--- config.mk ---
export PLATFORM = ihp-sg13g2
export DESIGN_NAME = agc_gain_control
export DESIGN_NICKNAME = d
export VERILOG_FILES = /design/src/rtl/agc_gain_control.sv
export SDC_FILE = /design/constraint.sdc
export NUM_CORES = 1
export LEC_CHECK = 0
export ABC_AREA = 1
export BUFFER_PORTS_ARGS = -buffer_cell sg13g2_buf_2
export CAP_MARGIN = 25
export CORE_ASPECT_RATIO = 0.5
export CORE_MARGIN = 17
export CORE_UTILIZATION = 40
export DETAILED_ROUTE_END_ITERATION = 8
export PLACE_DENSITY_LB_ADDON = 0.15
export SLEW_MARGIN = 20
export SYNTH_ARGS = -nofsm -noshare
export SYNTH_HDL_FRONTEND = slang
export SYNTH_SLANG_ARGS = --single-unit
--- constraint.sdc ---
create_clock -name clk -period 6.5 [get_ports clk]
set_clock_uncertainty 0.2 [all_clocks]
set_input_delay 0.975 -clock clk [delete_from_list [all_inputs] [get_ports clk]]
set_output_delay 0.975 -clock clk [all_outputs]
set_load 0.005 [all_outputs]
--- src/rtl/agc_gain_control.sv ---
// AGC gain stage: saturating fixed-point multiplier on the sample stream
// with a step-and-hold FSM that walks the gain toward a target RMS.
module agc_gain_control #(
    parameter int WIDTH        = 16,
    parameter int GAIN_W       = 16,
    parameter int FRAC         = 12,
    parameter int GAIN_INIT    = 4096,
    parameter int GAIN_MIN     = 256,
    parameter int GAIN_MAX     = 65535,
    parameter int TARGET       = 8192,
    parameter int HYST         = 512,
    parameter int STEP_SHIFT   = 4,
    parameter int HOLD_SAMPLES = 512
) (
    input  logic                    clk,
    input  logic                    reset_n,
    input  logic signed [WIDTH-1:0] s_TDATA,
    input  logic                    s_TVALID,
    input  logic        [WIDTH-1:0] rms_TDATA,
    input  logic                    rms_TVALID,
    output logic signed [WIDTH-1:0] m_TDATA,
    output logic                    m_TVALID,
    output logic       [GAIN_W-1:0] gain,
    output logic                    clip
);

    typedef enum logic [1:0] {IDLE, COMPARE, UPDATE, HOLD} state_t;

    localparam int PW = WIDTH + GAIN_W + 1;
    localparam int HW = (HOLD_SAMPLES > 0) ? $clog2(HOLD_SAMPLES + 1) : 1;

    localparam logic [WIDTH:0]    HI_THR  = (WIDTH+1)'(TARGET + HYST);
    localparam logic [WIDTH:0]    LO_THR  = (WIDTH+1)'((TARGET > HYST) ? (TARGET - HYST) : 0);
    localparam logic [GAIN_W:0]   G_MIN_X = (GAIN_W+1)'(GAIN_MIN);
    localparam logic [GAIN_W:0]   G_MAX_X = (GAIN_W+1)'(GAIN_MAX);
    localparam logic [GAIN_W-1:0] G_MIN   = GAIN_W'(GAIN_MIN);
    localparam logic [GAIN_W-1:0] G_MAX   = GAIN_W'(GAIN_MAX);
    localparam logic [GAIN_W-1:0] G_INIT  = GAIN_W'(GAIN_INIT);
    localparam logic [HW-1:0]     HOLD_LD = HW'(HOLD_SAMPLES);

    state_t            state;
    logic [WIDTH-1:0]  rms_q;
    logic              is_high;
    logic              is_low;
    logic [HW-1:0]     hold_cnt;

    logic [GAIN_W-1:0] step_raw;
    logic [GAIN_W-1:0] step;
    logic [GAIN_W:0]   g_dn;
    logic [GAIN_W:0]   g_up;
    logic [GAIN_W-1:0] gain_dn;
    logic [GAIN_W-1:0] gain_up;

    assign step_raw = gain >> STEP_SHIFT;
    assign step     = (step_raw == '0) ? GAIN_W'(1) : step_raw;
    // one extra bit catches borrow on the way down and carry on the way up
    assign g_dn     = {1'b0, gain} - {1'b0, step};
    assign g_up     = {1'b0, gain} + {1'b0, step};
    assign gain_dn  = (g_dn[GAIN_W] || g_dn < G_MIN_X) ? G_MIN : g_dn[GAIN_W-1:0];
    assign gain_up  = (g_up > G_MAX_X) ? G_MAX : g_up[GAIN_W-1:0];

    always_ff @(posedge clk or negedge reset_n) begin
        if (!reset_n) begin
            state    <= IDLE;
            gain     <= G_INIT;
            rms_q    <= '0;
            is_high  <= 1'b0;
            is_low   <= 1'b0;
            hold_cnt <= '0;
        end else begin
            case (state)
                IDLE: begin
                    if (rms_TVALID) begin
                        rms_q <= rms_TDATA;
                        state <= COMPARE;
                    end
                end
                COMPARE: begin
                    is_high <= {1'b0, rms_q} > HI_THR;
                    is_low  <= {1'b0, rms_q} < LO_THR;
                    state   <= UPDATE;
                end
                UPDATE: begin
                    if (is_high)
                        gain <= gain_dn;
                    else if (is_low)
                        gain <= gain_up;
                    hold_cnt <= HOLD_LD;
                    state    <= HOLD;
                end
                HOLD: begin
                    if (hold_cnt == '0)
                        state <= IDLE;
                    else if (s_TVALID)
                        hold_cnt <= hold_cnt - HW'(1);
                end
                default: state <= IDLE;
            endcase
        end
    end

    logic signed [WIDTH-1:0]  s1_data;
    logic        [GAIN_W-1:0] s1_gain;
    logic                     s1_valid;
    logic signed [PW-1:0]     prod;
    logic signed [PW-1:0]     shifted;
    logic        [GAIN_W+1:0] top;
    logic                     ovf;
    logic signed [WIDTH-1:0]  sat_val;

    assign prod    = $signed({{(GAIN_W+1){s1_data[WIDTH-1]}}, s1_data})
                   * $signed({{(WIDTH+1){1'b0}}, s1_gain});
    assign shifted = prod >>> FRAC;
    // in range only when every bit above the output sign matches it
    assign top     = shifted[PW-1:WIDTH-1];
    assign ovf     = !((&top) || !(|top));
    assign sat_val = !ovf ? shifted[WIDTH-1:0]
                   : shifted[PW-1] ? {1'b1, {(WIDTH-1){1'b0}}}
                   : {1'b0, {(WIDTH-1){1'b1}}};

    always_ff @(posedge clk or negedge reset_n) begin
        if (!reset_n) begin
            s1_valid <= 1'b0;
            s1_data  <= '0;
            s1_gain  <= '0;
            m_TVALID <= 1'b0;
            m_TDATA  <= '0;
            clip     <= 1'b0;
        end else begin
            s1_valid <= s_TVALID;
            if (s_TVALID) begin
                s1_data <= s_TDATA;
                s1_gain <= gain;
            end
            m_TVALID <= s1_valid;
            if (s1_valid) begin
                m_TDATA <= sat_val;
                clip    <= ovf;
            end
        end
    end

endmodule

==> results of run 1 <==
==> Yosys cell counts (all sizes together) <==
cell    number
nand3      104
and3         2
or2          9
nor3        26
inv        267
a22oi       24
nand2      598
a21o        27
and2        43
nand2b      70
xor2       166
a21oi      181
o21ai       90
xnor2      248
mux2        19
nor4         5
nor2       259
nand3b       9
buf        106
nand4        1
dfrbpq      97
nor2b       58
==> cells by family after synthesis <==
family | after synthesis | share of synthesized area (%)
AO/OA/AOI/OAI | 322 | 11.75
flip-flops | 97 | 17.70
AND/OR/NAND/NOR | 1184 | 35.74
XOR/XNOR | 414 | 22.39
buffers and inverters | 373 | 11.13
multiplexers | 19 | 1.284
==> flip-flops by register name, indices dropped and copies added, names as in the netlist <==
name	flops
state	2
s1_data	16
m_TVALID	1
s1_valid	1
rms_q	16
m_TDATA	16
clip	1
gain	16
is_high	1
s1_gain	16
hold_cnt	10
is_low	1
==> critical path: cells and delay by family (launching register included) <==
family,cells,cell delay (ns)
and+or+nand+nor,33,2.39
buffers and inverters,5,0.80
AOI/OAI and AO/OA,4,0.48
xor gates and xnor gates,3,0.47
DFF,1,0.24
==> metal layers <==
layer / track usage (%) / vias up / part of all wire, %
Metal1: - / 7688 / -
Metal2: 17.87 / 5988 / 54
Metal3: 12.82 / 99 / 45
Metal4: 0.02894 / 3 / 1.2
Metal5: 0 / - / 0.038
==> metrics by stage <==
stage	hold WS [ns]	cells	utilization [%]	setup WS [ns]	area (um^2)
after floorplan	-0.004537	2409	-	2.786	26840
final	0.09299	2504	42.40	1.796	27550
after CTS	0.09583	2504	42.40	1.755	27550
after global routing	0.1099	2504	42.40	1.259	27550
after global placement	0.08582	2472	41.08	1.814	26700
after detailed placement	0.08740	2472	41.08	1.763	26700
==> final cells by class <==
class | instances | area, um^2
flip-flops and latches | 97 | 4752
repair buffers | 169 | 1352
clock buffers | 17 | 771.1
clock inverters | 15 | 81.65
inverters | 267 | 1490
multi-input cells | 1939 | 19100
fillers | 4299 | 37430
==> how the worst min path moves through the flow <==
| stage | end | depth (start not counted) |
|---|---|---|
| global route | m_TDATA[15] | 2 |
| global placement | m_TDATA[15] | 2 |
| floorplan | m_TVALID | 0 |
| detailed placement | m_TDATA[15] | 2 |
| CTS | m_TDATA[15] | 2 |
| finish | clip | 2 |
==> impl_metrics.json, run 1 <==
{
  "vias": 13780,
  "grt_pass1_vias": 14180,
  "netlist.area_leader.share_pct": 17.70,
  "row_count": 47,
  "crit_top_cell": "nand2_2",
  "slowest_delay_ns": 0.25,
  "routed_wl_mm": 49.39,
  "grt-ovfl-total": 0,
  "worstPathArrival_ns": 4.60,
  "antenna_left": 0,
  "final-setup-viol-count": 0,
  "cts_setup_buffers": 0,
  "ys_warn_count": 1,
  "clock-sinks": 97,
  "taps": 0,
  "drv_fanout": 1,
  "endpoint": "m_TDATA[12]",
  "max_slew_margin_pct": 80.65,
  "status": "complete, but fails checks",
  "seq_area_frac_synth_pct": 17.70,
  "hold_viol": 0,
  "syn_nets": 2445,
  "initial_core_util_pct": 41.31,
  "crit_fanout": 8,
  "antenna_found_initial": 0,
  "start_kind": "flop",
  "critical_path.endpoint_type": "flop",
  "wl_metal3_mm": 22.17,
  "maxCapViolCount": 0,
  "tritoncts": "built",
  "worst_pin_slew_ns": 0.4852,
  "wl_metal4_um": 572,
  "vias_per_cell": 5.502,
  "hold_buffers": 0,
  "place_congestion": 0.4908,
  "r2r_slack_ns": 1.80,
  "clk_pin_slew_worst_paths_ns": 0.03,
  "drive_above_1_share_pct": 8.067,
  "cts_root_buf": "buf_16",
  "critPathRequiredTime_ns": 6.40,
  "wl_metal2_mm": 26.63,
  "final_nets": 2527,
  "die-area_mm2": 0.08695,
  "ios": 70,
  "layout_commonest_cell": "nand2_1",
  "criticalPathCategory": "reg2reg",
  "drt_iter0_drc": 484,
  "antenna_cells": 0,
  "dp_hpwl_mm": 41.98,
  "die_y_um": 217.2,
  "core_mm2": 0.06498,
  "wl_per_cell_um": 19.72,
  "clockBufferDepth": 2,
  "worstHoldStart": "clip",
  "synth_cells": 2409,
  "synth.distinct_cells": 37,
  "period_share_pct": 72.36,
  "crit_slowest_cell": "buf_1",
  "worstHoldPathType": "reg2reg",
  "port_buffers": 69,
  "ys_top_cells_by_area": "dfrbpq_1 (18%), nand2_1 (14%), xnor2_1 (13%)",
  "final_cell_mix": "nand2_1 (529), inv_1 (276), nor2_1 (250)",
  "crit_start": "s1_gain[2]",
  "syn_to_final_growth_pct": 2.629,
  "clock_latency_ns": 0.23,
  "violations": "fanout limit",
  "grt_max_degree": 17,
  "first_pass_iters": 4,
  "fin_tns_setup_ns": 0,
  "cts_buffers": 17,
  "rr_worst_depth": 45,
  "cts_resized": 0,
  "htreeDepth": 4,
  "period_needed_ns": 4.704,
  "rsz0062_at_grt": "no",
  "drv_slew": 0,
  "r2r_end": "m_TDATA[12]",
  "track_usage_pct": 7.564,
  "max_freq_mhz": 212.6,
  "drc_errors": 0,
  "yosysTopAreaCell": "dfrbpq_1",
  "grt_pass1_wl_mm": 82.30,
  "die_x_um": 400.4,
  "postSynthAreaPerCell_um2": 11.14,
  "r2r-start": "s1_gain[2]",
  "ys_ff_latch": 97,
  "syn_area_mm2": 0.02684
}
Power of run 1 is not shown: default switching activity piles up to over one toggle a cycle in this logic, so the estimate is an artifact.
==> run 2: changes to the inputs <==
==> constraint.sdc (replaced) <==
create_clock -name clk -period 4.9 [get_ports clk]
set_clock_uncertainty 0.2 [all_clocks]
set_input_delay 0.735 -clock clk [delete_from_list [all_inputs] [get_ports clk]]
set_output_delay 0.735 -clock clk [all_outputs]
set_load 0.005 [all_outputs]
==> run 2 against run 1 <==
Against the previous run:
- the flow still finishes with violations (fanout limit)
- fmax is 6.7% higher
- die area unchanged
- clock-buffer cell count did not move
- routed wire length grew 1.7%
==> impl_metrics.json, run 2 (synthesized netlist as in run 1, its figures left out) <==
{
  "status": "complete, but fails checks",
  "violations": "fanout limit",
  "syn_to_final_growth_pct": 3.359,
  "start_kind": "flop",
  "die_x_um": 400.4,
  "antenna_found_initial": 0,
  "track_usage_pct": 7.539,
  "cts_root_buf": "buf_16",
  "hold_viol": 0,
  "criticalPathCategory": "reg2reg",
  "fin_cells": 2522,
  "grt_pass1_vias": 13940,
  "clock-sinks": 97,
  "critical_path.endpoint_type": "flop",
  "dp.cells": 2483,
  "tritoncts": "built",
  "worstPathArrival_ns": 4.31,
  "clock_latency_ns": 0.24,
  "drc_errors": 0,
  "design_area_mm2": 0.02775,
  "initial_core_util_pct": 41.31,
  "final_cell_mix": "nand2_1 (529), inv_1 (276), nor2_1 (249)",
  "final_nets": 2544,
  "crit_top_cell": "nand2_2",
  "cts_buffers": 17,
  "antenna_left": 0,
  "worstHoldPathType": "reg2reg",
  "grt_pass1_wl_mm": 81.58,
  "drv_fanout": 1,
  "worst_pin_slew_ns": 0.4539,
  "crit_slowest_cell": "dfrbpq_1",
  "grt_max_degree": 17,
  "maxUsedRoutingLayer": "Metal5",
  "utilization_pct": 42.70,
  "drive_above_1_share_pct": 9.044,
  "first_pass_iters": 4,
  "post_dp_cell_area_mm2": 0.02679,
  "layout_commonest_cell": "nand2_1",
  "row_count": 47,
  "dp_hpwl_mm": 41.84,
  "wl_metal4_um": 827,
  "ios": 70,
  "core_mm2": 0.06498,
  "wl_metal2_mm": 26.69,
  "slowest_delay_ns": 0.22,
  "clockBufferDepth": 2,
  "port_buffers": 69,
  "taps": 0,
  "htreeDepth": 4,
  "max_slew_margin_pct": 81.90,
  "maxCapViolCount": 0,
  "die_y_um": 217.2,
  "clk_pin_slew_worst_paths_ns": 0.03,
  "fillers": 4275,
  "max_freq_mhz": 226.9,
  "hold_buffers": 0,
  "wl_metal3_mm": 22.70,
  "fin_tns_setup_ns": 0,
  "final-setup-viol-count": 0,
  "r2r_slack_ns": 0.49,
  "grt-ovfl-total": 0,
  "period_needed_ns": 4.408,
  "crit_fanout": 8,
  "routed_wl_mm": 50.22,
  "die-area_mm2": 0.08695,
  "vias": 13760,
  "drv_slew": 0,
  "drt_iter0_drc": 487,
  "period_share_pct": 89.96,
  "vias_per_cell": 5.458,
  "place_congestion": 0.4909,
  "wl_per_cell_um": 19.91,
  "critPathRequiredTime_ns": 4.80
}
## run 2: final timing paths
path,startpoint,to,depth (start not counted)
max in group asynchronous,reset_n,m_TDATA[0],4
min in group asynchronous,reset_n,gain[10],1
worst min-delay path,rms_q[3],rms_q[3],2
worst min register to register,rms_q[3],rms_q[3],2
worst max-delay path,s1_data[9],m_TDATA[10],38
worst max register to register,s1_data[9],m_TDATA[10],38
## run 2: critical path: cells and delay by family, from the launching register on
kind / cells / cell delay, ns
XOR/XNOR: 12 / 1.87
AND/OR/NAND/NOR: 22 / 1.38
flip-flops: 1 / 0.22
buffers and inverters: 3 / 0.57
AO/OA/AOI/OAI: 1 / 0.06
## run 2: stage by stage
step | hold slack [ns] | setup WS (ns)
after floorplan | -0.004537 | 1.186
after global placement | 0.08339 | 0.3622
after detailed placement | 0.08408 | 0.3044
after CTS | 0.09258 | 0.2844
after global routing | 0.1023 | -0.02926
final | 0.08899 | 0.4920
## run 2: what timing repair did
item | CTS | global route
setup endpoints to repair | 0 | 16
setup buffers | 0 | 6
gates resized for setup | 0 | 21
## run 2: final cells by class
class                           count  area [um^2]  area share, %
Clock buffer                       17        771.1          2.779
Multi-Input combinational cell   1939        19110          68.88
Timing Repair Buffer              186         1530          5.513
Antenna cell                        1        5.443        0.01962
Clock inverter                     15        81.65         0.2943
Inverter                          267         1490          5.369
Sequential cell                    97         4757          17.15
## run 2: layer usage
layer   track usage [%]  vias up
Metal1                -     7726
Metal4          0.06270        4
Metal5                0        -
Metal2            17.54     5899
Metal3            12.97      135
Power of run 2 is left out for the same reason.
==> run 3: changes to the inputs <==
==> constraint.sdc (replaced) <==
create_clock -name clk -period 5.15 [get_ports clk]
set_clock_uncertainty 0.2 [all_clocks]
set_input_delay 0.7725 -clock clk [delete_from_list [all_inputs] [get_ports clk]]
set_output_delay 0.7725 -clock clk [all_outputs]
set_load 0.005 [all_outputs]
==> run 3 against run 2 <==
Against the previous run:
- die area is the same
- routed wire length shrank 0.43%
- largest cell class unchanged
- register-to-register slack gained 0.13 ns
- the flow still finishes with violations (fanout limit)
- non-clock buffer count shrank 9
- fmax shrank 2.6%
- via count is essentially flat
- first-iteration DRC count shrank 3.1%
- worst setup slack gained 0.13 ns
- sequential share of layout area grew 0.059 points
==> impl_metrics.json, run 3 (synthesized netlist as in run 1, its figures left out) <==
{
  "status": "complete, but fails checks",
  "violations": "fanout limit",
  "drt_iter0_drc": 472,
  "place_congestion": 0.4915,
  "routed_wl_mm": 50.01,
  "taps": 0,
  "antenna_left": 0,
  "drv_fanout": 1,
  "grt_pass1_wl_mm": 82.42,
  "antenna_found_initial": 0,
  "track_usage_pct": 7.595,
  "clockBufferDepth": 2,
  "fillers": 4306,
  "cts_root_buf": "buf_16",
  "clock_latency_ns": 0.23,
  "slowest_delay_ns": 0.26,
  "period_share_pct": 87.89,
  "worst_pin_slew_ns": 0.4417,
  "row_count": 47,
  "core_mm2": 0.06498,
  "antenna_cells": 0,
  "start_kind": "flop",
  "crit_slowest_cell": "dfrbpq_1",
  "grt_pass1_vias": 14090,
  "dp_hpwl_mm": 42.33,
  "min_path_cells": 2,
  "tritoncts": "built",
  "drv_slew": 0,
  "layout_commonest_cell": "nand2_1",
  "die_y_um": 217.2,
  "port_buffers": 69,
  "hold_viol": 0,
  "crit_top_cell": "nand2_2",
  "syn_to_final_growth_pct": 2.886,
  "grt-ovfl-total": 0,
  "clk_pin_slew_worst_paths_ns": 0.03,
  "vias_per_cell": 5.483,
  "criticalPathCategory": "reg2reg",
  "first_pass_iters": 4,
  "die-area_mm2": 0.08695,
  "wl_per_cell_um": 19.91,
  "final_nets": 2535,
  "worstHoldPathType": "reg2reg",
  "crit_fanout": 8,
  "clock-sinks": 97,
  "initial_core_util_pct": 41.31,
  "grt_max_degree": 17,
  "critPathRequiredTime_ns": 5.06,
  "max_slew_margin_pct": 82.38,
  "fin_tns_setup_ns": 0,
  "worstPathArrival_ns": 4.44,
  "drc_errors": 0,
  "critical_path.endpoint_type": "flop",
  "period_needed_ns": 4.526,
  "maxCapViolCount": 0,
  "final-setup-viol-count": 0,
  "drive_above_1_share_pct": 8.280,
  "max_freq_mhz": 220.9,
  "vias": 13770,
  "rr_worst_depth": 41,
  "die_x_um": 400.4,
  "final_cell_mix": "nand2_1 (529), inv_1 (276), nor2_1 (250)",
  "rsz0062_at_grt": "no",
  "htreeDepth": 4,
  "cts_buffers": 17,
  "ios": 70
}
## run 3: cell types whose count changed in the layout (fill, tap and decap cells not counted), sizes merged
cell	previous run	this run
antennanp	1	0
buf	203	194
## run 3: layout make-up
type	count	area (um^2)	share of cell area [%]
Multi-Input combinational cell	1939	19100	69.17
Timing Repair Buffer	177	1421	5.144
Inverter	267	1490	5.394
Sequential cell	97	4752	17.21
Clock inverter	15	81.65	0.2956
Clock buffer	17	771.1	2.792
## run 3: stage by stage
stage	hold slack (ns)	worst slack [ns]	cell area (um^2)	std cells	util, %
after floorplan	-0.004537	1.436	26840	2409	-
after global placement	0.08198	0.5724	26740	2477	41.15
after detailed placement	0.08411	0.4962	26740	2477	41.15
after CTS	0.09307	0.4947	27590	2509	42.46
after global routing	0.1094	0.03479	27620	2512	42.50
final	0.08883	0.6237	27620	2512	42.50
## run 3: repair_timing
item / CTS / global route
endpoints found under the setup margin: 0 / 10
resized for setup: 0 / 1
hold buffers: 0 / 0
setup buffers: 0 / 3
## run 3: layer usage
| metal | GRT usage, % | share of wire [%] | wire (um) |
|---|---|---|---|
| Metal4 | 0.004823 | 1.3 | 653 |
| Metal3 | 13.18 | 46 | 22790 |
| Metal5 | 0 | 0 | 0 |
| Metal2 | 17.59 | 53 | 26560 |
## run 3: final timing paths
check | start | end | slack [ns]
worst max-delay path | s1_gain[1] | m_TDATA[1] | 0.62
worst min-delay path | rms_q[1] | rms_q[1] | 0.09
worst max register to register | s1_gain[1] | m_TDATA[1] | 0.62
worst min register to register | rms_q[1] | rms_q[1] | 0.09
max in group asynchronous | reset_n | s1_data[5] | 2.95
min in group asynchronous | reset_n | rms_q[4] | 0.56
## run 3: worst max-delay path: cells and delay by family (launching register included)
family / cells / cell delay [ns]
and+or+nand+nor: 28 / 2.01
xor gates and xnor gates: 8 / 1.24
buffers and inverters: 4 / 0.57
DFF: 1 / 0.26
AOI/OAI and AO/OA: 1 / 0.14
Power of run 3 is left out for the same reason.
